File: src/rtl/mac_accum_seq.sv
// Accumulate-stage sequencer: owns the accumulator register, feeds the external
// adder and returns the sum plus a sticky overflow flag over valid/ready.
module mac_accum_seq #(
  parameter int ACC_W = 24,
  parameter int CNT_W = 8,
  parameter int SAT   = 0
) (
  input  logic             clk,
  input  logic             rst,
  input  logic             start,
  input  logic [CNT_W-1:0] len,
  input  logic             in_valid,
  input  logic [ACC_W-1:0] in_data,
  output logic             in_ready,
  output logic [ACC_W-1:0] add_a,
  output logic [ACC_W-1:0] add_b,
  input  logic [ACC_W-1:0] add_sum,
  input  logic             add_cout,
  output logic             out_valid,
  output logic [ACC_W-1:0] out_acc,
  output logic             out_ovf,
  input  logic             out_ready,
  output logic             busy
);

  localparam logic             SAT_EN   = (SAT != 32'sd0);
  localparam logic [ACC_W-1:0] ACC_ZERO = {ACC_W{1'b0}};
  localparam logic [ACC_W-1:0] ACC_ONES = {ACC_W{1'b1}};
  localparam logic [CNT_W-1:0] CNT_ZERO = {CNT_W{1'b0}};
  localparam logic [CNT_W-1:0] CNT_ONE  = {{(CNT_W-1){1'b0}}, 1'b1};

  typedef enum logic [1:0] {
    IDLE = 2'd0,
    ACC  = 2'd1,
    DONE = 2'd2
  } state_t;

  state_t           state_r, state_s;
  logic [ACC_W-1:0] acc_r, acc_s;
  logic [CNT_W-1:0] cnt_r, cnt_s;
  logic             ovf_r, ovf_s;

  // State and datapath registers
  always_ff @(posedge clk or posedge rst) begin
    if (rst) begin
      state_r <= IDLE;
      acc_r   <= ACC_ZERO;
      cnt_r   <= CNT_ZERO;
      ovf_r   <= 1'b0;
    end else begin
      state_r <= state_s;
      acc_r   <= acc_s;
      cnt_r   <= cnt_s;
      ovf_r   <= ovf_s;
    end
  end

  // Next-state and datapath update
  always_comb begin
    state_s = state_r;
    acc_s   = acc_r;
    cnt_s   = cnt_r;
    ovf_s   = ovf_r;
    case (state_r)
      IDLE: begin
        if (start) begin
          acc_s = ACC_ZERO;
          ovf_s = 1'b0;
          if (len != CNT_ZERO) begin
            cnt_s   = len;
            state_s = ACC;
          end else begin
            cnt_s   = CNT_ZERO;
            state_s = DONE;
          end
        end else begin
          state_s = IDLE;
        end
      end
      ACC: begin
        if (in_valid) begin
          cnt_s = cnt_r - CNT_ONE;
          // Carry is trusted from the adder; with SAT the clamp also pins
          // a saturated accumulator, since any nonzero term then carries.
          if (add_cout) begin
            ovf_s = 1'b1;
            acc_s = SAT_EN ? ACC_ONES : add_sum;
          end else begin
            acc_s = add_sum;
          end
          if (cnt_r == CNT_ONE) begin
            state_s = DONE;
          end else begin
            state_s = ACC;
          end
        end else begin
          state_s = ACC;
        end
      end
      DONE: begin
        if (out_ready) begin
          state_s = IDLE;
        end else begin
          state_s = DONE;
        end
      end
      default: begin
        state_s = IDLE;
      end
    endcase
  end

  // Handshake flags decode straight from the state register
  assign in_ready  = (state_r == ACC);
  assign out_valid = (state_r == DONE);
  assign busy      = (state_r != IDLE);
  assign out_acc   = acc_r;
  assign out_ovf   = ovf_r;
  assign add_a     = acc_r;
  // Operand B held at zero outside ACC to keep the adder quiet
  assign add_b     = in_ready ? in_data : ACC_ZERO;

endmodule

File: config.mk
export PLATFORM = ihp-sg13g2
export DESIGN_NAME = mac_accum_seq
export DESIGN_NICKNAME = d
export VERILOG_FILES = /design/src/rtl/mac_accum_seq.sv
export SDC_FILE = /design/constraint.sdc
export NUM_CORES = 1
export LEC_CHECK = 0
export CAP_MARGIN = 20
export CORE_ASPECT_RATIO = 1.25
export CORE_MARGIN = 20
export CORE_UTILIZATION = 46
export CTS_CLUSTER_SIZE = 7
export DETAILED_ROUTE_END_ITERATION = 7
export DONT_BUFFER_PORTS = 1
export GPL_ROUTABILITY_DRIVEN = 0
export PLACE_DENSITY = 0.61
export SLEW_MARGIN = 20
export SYNTH_ARGS = -nofsm -noshare
export SYNTH_HDL_FRONTEND = slang
export SYNTH_SLANG_ARGS = --single-unit
File: constraint.sdc
create_clock -name clk -period 2 [get_ports clk]
set_input_delay 0.3 -clock clk [delete_from_list [all_inputs] [get_ports clk]]
set_output_delay 0.3 -clock clk [all_outputs]
set_load 0.005 [all_outputs]
File: ihp-sg13g2_excerpts/config.mk
# From ihp-sg13g2/config.mk (excerpt)
# A value set with ?= is a default, which the design's own settings replace.
export DONT_USE_CELLS += \
sg13g2_lgcp_1 \
sg13g2_sighold \
sg13g2_slgcp_1 \
sg13g2_dfrbp_2
export CORE_MARGIN ?= 17.5
export PLACE_DENSITY ?= 0.65
export MIN_ROUTING_LAYER    ?= Metal2
export MAX_ROUTING_LAYER    ?= Metal5
File: ihp-sg13g2_excerpts/tech.lef
# From ihp-sg13g2/lef/sg13g2_tech.lef (excerpt)
LAYER Metal2
  TYPE ROUTING ;
  DIRECTION VERTICAL ;
  PITCH 0.48 ;
  WIDTH 0.20 ;
END Metal2
LAYER Metal3
  TYPE ROUTING ;
  DIRECTION HORIZONTAL ;
  PITCH 0.42 ;
  WIDTH 0.20 ;
END Metal3
LAYER Metal4
  TYPE ROUTING ;
  DIRECTION VERTICAL ;
  PITCH 0.48 ;
  WIDTH 0.20 ;
END Metal4
LAYER Metal5
  TYPE ROUTING ;
  DIRECTION HORIZONTAL ;
  PITCH 0.42 ;
  WIDTH 0.20 ;
END Metal5
# From ihp-sg13g2/lef/sg13g2_stdcell.lef (excerpt)
SITE CoreSite
  CLASS CORE ;
  SIZE 0.48 BY 3.78 ;
END CoreSite
File: ihp-sg13g2_excerpts/setRC.tcl
# From ihp-sg13g2/setRC.tcl (excerpt)
# Resistance in kohm and capacitance in pF, per um of wire. Final timing uses extracted values instead.
set_layer_rc -layer Metal2 -resistance 2.53519E-03 -capacitance 1.69121E-04
set_layer_rc -layer Metal3 -resistance 1.54329E-03 -capacitance 1.82832E-04
set_layer_rc -layer Metal4 -resistance 6.31424E-04 -capacitance 1.66454E-04
set_layer_rc -layer Metal5 -resistance 6.84051E-04 -capacitance 8.57431E-05
set_wire_rc -signal -resistance 2.07259E-03 -capacitance 1.73072E-04
set_wire_rc -clock -resistance 2.48603E-03 -capacitance 1.44812E-04
File: ihp-sg13g2_excerpts/cells.lib
/* An excerpt, not the whole library; the values are those that the flow read. It holds, for a
   selection of cell families, the type with the most instances after synthesis. Some cells of the
   worst setup path after layout are included. Delay tables are given for some arcs of that path.
   Further tables are examples, with their first few index points only. Everything else is left out.
   */
/* ihp-sg13g2/lib/sg13g2_stdcell_typ_1p20V_25C.lib */
library (sg13g2_stdcell_typ_1p20V_25C) {
  delay_model : table_lookup;
  capacitive_load_unit (1,pf);
  leakage_power_unit : "1pW";
  time_unit : "1ns";
  voltage_unit : "1V";
  nom_temperature : 25;
  nom_voltage : 1.2;
  operating_conditions (sg13g2_stdcell_typ_1p20V_25C) {
    process : 1;
    temperature : 25;
    voltage : 1.2;
  }
  power_lut_template (POWER_7x7ds1) {
    variable_1 : input_transition_time;
    variable_2 : total_output_net_capacitance;
  }
  lu_table_template (TIMING_DELAY_7x7ds1) {
    variable_1 : input_net_transition;
    variable_2 : total_output_net_capacitance;
  }
  power_lut_template (passive_POWER_7x1ds1) {
    variable_1 : input_transition_time;
  }
  cell (sg13g2_and2_1) {
    area : 9.072;
    pin (X) {
      direction : "output";
      function : "(A*B)";
      timing () {
        related_pin : "B";
        timing_sense : positive_unate;
        timing_type : combinational;
        cell_rise (TIMING_DELAY_7x7ds1) {
          index_1 ("0.0186, 0.0966, 0.174, 0.3294, 0.6408, 1.263, 2.5074");
          index_2 ("0.001, 0.0234, 0.039, 0.0648, 0.108, 0.18, 0.3");
          values ( \
            "0.0708644, 0.139707, 0.183297, 0.254913, 0.374553, 0.573992, 0.906072", \
            "0.101782, 0.171414, 0.21506, 0.286705, 0.406499, 0.60576, 0.938076", \
            "0.12286, 0.19369, 0.237393, 0.309169, 0.428788, 0.628273, 0.960245", \
            "0.153264, 0.226618, 0.270243, 0.341977, 0.461873, 0.661303, 0.993491", \
            "0.194895, 0.275986, 0.319144, 0.390797, 0.510158, 0.709518, 1.04161", \
            "0.249501, 0.343695, 0.388548, 0.460117, 0.57928, 0.778562, 1.11102", \
            "0.321032, 0.436225, 0.485923, 0.559083, 0.679413, 0.879465, 1.2122" \
          );
        }
      }
    }
    pin (A) {
      direction : "input";
      capacitance : 0.00254256;
    }
    pin (B) {
      direction : "input";
      capacitance : 0.00253612;
    }
  }
  cell (sg13g2_dfrbpq_1) {
    area : 48.9888;
    cell_leakage_power : 510.516;
    pin (Q) {
      direction : "output";
      function : "IQ";
      timing () {
        related_pin : "CLK";
        timing_sense : non_unate;
        timing_type : rising_edge;
        cell_fall (TIMING_DELAY_7x7ds1) {
          index_1 ("0.0186, 0.0966, 0.174, 0.3294, 0.6408, 1.263, 2.5074");
          index_2 ("0.001, 0.0234, 0.039, 0.0648, 0.108, 0.18, 0.3");
          values ( \
            "0.154285, 0.209118, 0.243731, 0.300859, 0.396453, 0.555453, 0.820278", \
            "0.191894, 0.246853, 0.281603, 0.338701, 0.434144, 0.593605, 0.857955", \
            "0.217177, 0.272107, 0.306819, 0.363899, 0.459339, 0.618299, 0.883161", \
            "0.253708, 0.308658, 0.343414, 0.400468, 0.495945, 0.654813, 0.919667", \
            "0.304544, 0.359502, 0.394272, 0.451322, 0.546755, 0.705678, 0.97054", \
            "0.373717, 0.428682, 0.463415, 0.520528, 0.615938, 0.774976, 1.03977", \
            "0.460282, 0.51517, 0.549932, 0.607023, 0.702482, 0.861511, 1.12629" \
          );
        }
      }
    }
    pin (CLK) {
      direction : "input";
      capacitance : 0.00276968;
      internal_power () {
        rise_power (passive_POWER_7x1ds1) {
          index_1 ("0.0186, 0.0966");
          values ( \
            "0.0110468, 0.0106605" \
          );
        }
      }
    }
    pin (D) {
      direction : "input";
      capacitance : 0.00141962;
    }
    pin (RESET_B) {
      direction : "input";
      capacitance : 0.00508666;
    }
    ff (IQ,IQN) {
      clear : "RESET_B'";
      clocked_on : "CLK";
      next_state : "D";
    }
  }
  cell (sg13g2_inv_2) {
    area : 7.2576;
    pin (Y) {
      direction : "output";
      function : "!(A)";
      timing () {
        related_pin : "A";
        timing_sense : negative_unate;
        timing_type : combinational;
        cell_rise (TIMING_DELAY_7x7ds1) {
          index_1 ("0.0186, 0.0966, 0.174, 0.3294, 0.6408, 1.263, 2.5074");
          index_2 ("0.001, 0.0468, 0.078, 0.1296, 0.216, 0.36, 0.6");
          values ( \
            "0.0178818, 0.0843021, 0.127549, 0.198992, 0.318416, 0.517816, 0.849262", \
            "0.0336635, 0.126716, 0.171697, 0.243441, 0.362913, 0.562381, 0.893961", \
            "0.0413265, 0.160105, 0.210484, 0.285225, 0.40538, 0.604393, 0.936297", \
            "0.0504743, 0.212087, 0.275556, 0.362528, 0.490817, 0.692684, 1.02415", \
            "0.0607632, 0.287058, 0.372857, 0.486796, 0.641531, 0.862875, 1.20346", \
            "0.0707555, 0.383972, 0.507, 0.661913, 0.86813, 1.14253, 1.5285", \
            "0.0768273, 0.504002, 0.678295, 0.903117, 1.18919, 1.56176, 2.05379" \
          );
        }
      }
    }
    pin (A) {
      direction : "input";
      capacitance : 0.00567488;
    }
  }
  cell (sg13g2_nand3_1) {
    area : 9.072;
    cell_leakage_power : 87.1848;
    pin (Y) {
      direction : "output";
      function : "!(A*B*C)";
    }
    pin (A) {
      direction : "input";
      capacitance : 0.00287977;
    }
    pin (B) {
      direction : "input";
      capacitance : 0.00300949;
    }
    pin (C) {
      direction : "input";
      capacitance : 0.00297917;
    }
  }
  cell (sg13g2_o21ai_1) {
    area : 9.072;
    cell_leakage_power : 126.64;
    pin (Y) {
      direction : "output";
      function : "!((A1+A2)*B1)";
      internal_power () {
        related_pin : "B1";
        rise_power (POWER_7x7ds1) {
          index_1 ("0.0186, 0.0966, 0.174");
          index_2 ("0.001, 0.0234, 0.039");
          values ( \
            "0.00172614, 0.00224959, 0.00224182", \
            "0.00156982, 0.00200902, 0.00204874", \
            "0.00172095, 0.00186158, 0.00200056" \
          );
        }
      }
    }
    pin (A1) {
      direction : "input";
      capacitance : 0.00337155;
    }
    pin (A2) {
      direction : "input";
      capacitance : 0.0033406;
    }
    pin (B1) {
      direction : "input";
      capacitance : 0.00320963;
    }
  }
}
## Cells and area after synthesis, for the excerpt's cell types

Instances and area:

| cell | number | area (um2) |
|---|---|---|
| o21ai_1 | 39 | 353.8 |
| dfrbpq_1 | 35 | 1714.6 |
| nand3_1 | 30 | 272.2 |
| and2_1 | 28 | 254.0 |
| inv_2 | 1 | 7.3 |
| other types (21) | 110 | 997.8 |
| total | 243 | 3599.6 |

## Worst setup path after layout, arc by arc

With extracted wires. A load is pins plus wire; the timer also models wire resistance, so a delay can differ from the table's value at that load.

| launch | value |
|---|---|
| kind | register -> output |
| launch clock arrival | 0.2181 ns |

Arc by arc:

| cell | pins | edge in and out | wire delay to the input (ns) | input slew (ns) | load capacitance (pF) | cell delay (ns) | arrival at the output (ns) |
|---|---|---|---|---|---|---|---|
| dfrbpq_1 | CLK -> Q | rise -> fall | 0.0000 | 0.0421 | 0.0257 | 0.2256 | 0.4437 |
| nand2b_1 | A_N -> Y | fall -> fall | 0.0001 | 0.0846 | 0.0163 | 0.1556 | 0.5994 |
| inv_2 | A -> Y | fall -> rise | 0.0001 | 0.1116 | 0.0245 | 0.0852 | 0.6848 |
| buf_1 | A -> X | rise -> rise | 0.0004 | 0.0720 | 0.0271 | 0.1487 | 0.8339 |
| buf_1 | A -> X | rise -> rise | 0.0003 | 0.1166 | 0.0096 | 0.1137 | 0.9479 |
| buf_1 | A -> X | rise -> rise | 0.0000 | 0.0499 | 0.0317 | 0.1520 | 1.0999 |
| and2_1 | B -> X | rise -> rise | 0.0003 | 0.1348 | 0.0110 | 0.1433 | 1.2435 |

| at the end point | value |
|---|---|
| arrival | 1.2437 ns |
| data required time | 1.7000 ns |
| path slack | 0.4563 ns |

==> run summary <==
Worst hold-check path type -> in2reg
Top FF cell, synth -> dfrbpq_1
Antenna violations before repair -> 0
HPWL Detailed -> 6400 µm
CTS H-tree lvls -> 3
Xor-xnor portion of the synthesized cell area -> 0%
Hold_buf cts -> 0
Wire length on Metal2 -> 4350 µm
Proportion of synthesized chip area in sequential cells -> 47.6%
DR vias -> 1,529
Top cell type's share of synthesized area -> 47.6%
Fmax achieved -> 648 MHz
Max-fanout violation count -> 0
Post-CTS setup buffers -> 0
Total Power -> 0.00212 W
Final period util -> 77.2%
Yosys warnings -> 1
Sum Neg Setup Slack -> 0 ps
First-pass GRT wire length -> 11,500 µm
Area Overhead vs Synth -> -1.46%
Tap Cells -> 0
Hold endpoint -> add_a[3]$_DFFE_PP0P_
Main combinational cell family by area after synthesis -> simple AND/OR/NAND/NOR gates
Final setup vio count -> 0
Hold Slack -> 175 ps
Proportion of synthesized area in mux cells -> 0.554%
Fin nets -> 304
Critical R2R Launch -> state_r[1]$_DFF_PP0_
Worst hold path depth -> 2
Startpoint types -> flip-flop
Final Hold Fails -> 0
Relative slew slack -> 87.6%
Initial detailed-routing violation count -> 97
Final Critical Period -> 1540 ps
Required time worst endpoint -> 1700 ps
Slew @ Worst Pin -> 310 ps
Synth Register Bits -> 35
ANT nets after route -> 0
Final wirelength -> 7780 µm
Worst R2R End -> add_a[9]$_DFFE_PP0P_
Worst Clk Skew -> 5.15 ps
GRT Overall Usage -> 6.56%
DIE AREA -> 16,500 µm²
Chip height -> 139 µm
CTS tree -> done
Clock tree buffer depth -> 2
Largest fanout on the critical path -> 8
Fill cell count -> 460
Final global-route overflow total -> 0
N_diodes -> 0
Number of vias per cell -> 6.24
Reg2Reg Depth -> 7
Max-Cap Viols -> 0
Clock sinks -> 35
Number of cell rows -> 25
Outcome -> complete, no violations
Worst skew pair latency -> 220 ps
Distinct cell type count after synthesis -> 26
Crit path DAT -> 1240 ps
Metal3 routed WL -> 3370 µm
Area contributors post-synth -> dfrbpq_1, o21ai_1, nand3_1
Cell taking the most area after synthesis -> dfrbpq_1
Slew Limit Fails -> 0
Post-CTS Resized -> 0
Cts bufs inserted -> 9
Vias in the first global route -> 1,588
Critical path class -> reg2out
Die Wd -> 119 µm
P_leak -> 256 nW
PortBufs -> 0
Mapped Cells -> 243
Post-synth net total -> 305
Fraction of layout cells with a size suffix above 1 -> 6.12%
Crit end category -> output port
Maximum VDD drop -> 3.30 mV
TritonRoute pass-1 iters -> 4
Root Driver -> buf_4
RSZ-0062 raised after global routing -> false
Mapped cell area -> 3600 µm²
Compound-Gate Fraction of Synth Area -> 13.9%
Core Area -> 7440 µm²
Simple-gate portion of the synthesized area -> 22.1%
Starting Density -> 48.4%
Hold path start -> add_sum[3]
Top Metal Used -> Metal4
Wirelength per Cell -> 31.8 µm
Residual DRC -> 0
Reg2reg setup slack -> 660 ps
Pin count of the biggest net entering global routing -> 9
Metal4 Wirelength -> 61 µm
Worst-path clk slew -> 40 ps
PD cells -> 597 nW/µm²
Boundary pin count -> 138
Syn avg cell area -> 14.8 µm²
[metal layers]
layer	GRT usage, %	up-vias
Metal5	0	-
Metal4	0.0287	0
Metal3	10.1	12
Metal2	16.9	711
Metal1	-	806
[critical path, cell delays in order (launching register included)]
cell      delay (ps)
dfrbpq_1         230
nand2b_1         160
inv_2             90
buf_1            150
buf_1            110
buf_1            150
and2_1           140
[where the power goes]
| group | switching [W] | total (W) | internal (W) |
|---|---|---|---|
| logic | 0.000211 | 0.000362 | 0.000151 |
| clock network | 0.000166 | 0.000339 | 0.000172 |
| registers | 0.000167 | 0.00142 | 0.00125 |
| total | 0.000544 | 0.00212 | 0.00157 |
[area by class of cell]
| class | instances | area [µm²] | area share [%] |
|---|---|---|---|
| Clock buffer | 9 | 131 | 3.68 |
| Inverter | 31 | 171 | 4.81 |
| Timing Repair Buffer | 26 | 189 | 5.32 |
| Multi-Input combinational cell | 139 | 1320 | 37.1 |
| Clock inverter | 5 | 27.2 | 0.767 |
| Sequential cell | 35 | 1710 | 48.3 |
[Yosys cell counts (all sizes together), types with 2 or more instances]
cell type,n
a21o,3
a21oi,7
a22oi,4
and2,28
buf,38
dfrbpq,35
inv,31
nand2,4
nand2b,6
nand3,30
nand4,2
nor2,4
nor2b,3
nor3,2
nor4,5
o21ai,39
[sequential cells by signal (all words and copies together), names as in the netlist]
register,flops
add_a,24
cnt_r,8
state_r,2
out_ovf,1
[through the flow]
step	instance area (µm²)	worst slack [ps]	util (%)	cells
final	3550	456	47.7	245
after global routing	3550	310	47.7	245
after CTS	3550	433	47.7	245
after detailed placement	3390	666	45.6	231
after global placement	3390	700	45.6	231
after floorplan	3600	885	-	243
[placed cells by master (no fill, tap or decap)]
master    instances
a21o_1            3
nand2_1           4
a21oi_1           7
o21ai_1          39
buf_1            26
nand2b_1          5
nor3_1            2
nor2b_1           2
nor2_1            4
nand3_1          30
or4_2             1
buf_4             9
nor4_2            1
nor2b_2           1
a22oi_1           4
nand2b_2          1
and2_1           28
nor4_1            4
nand4_1           2
inv_2             1
inv_1            35
mux2_2            1
dfrbpq_1         35
[worst max path at each step]
stage	start	endpoint	slack [ps]	cells past startpoint
3_3_place_gp	state_r[1]$_DFF_PP0_	add_a[9]$_DFFE_PP0P_	700	7
3_5_place_dp	state_r[1]$_DFF_PP0_	add_a[15]$_DFFE_PP0P_	670	7
4_1_cts	state_r[1]$_DFF_PP0_	add_b[19]	430	6
6_report	state_r[1]$_DFF_PP0_	add_b[19]	460	6
2_1_floorplan	rst	add_a[0]$_DFFE_PP0P_	880	1
5_1_grt	state_r[1]$_DFF_PP0_	add_b[22]	310	6
[cell families (layout without fill, tap and decap cells)]
logic type,Yosys count,count (layout)
and+or+nand+nor,85,85
DFF,35,35
buffers and inverters,69,71
AOI/OAI and AO/OA,53,53
muxes,1,1
Power figures use the tool's default switching activity.
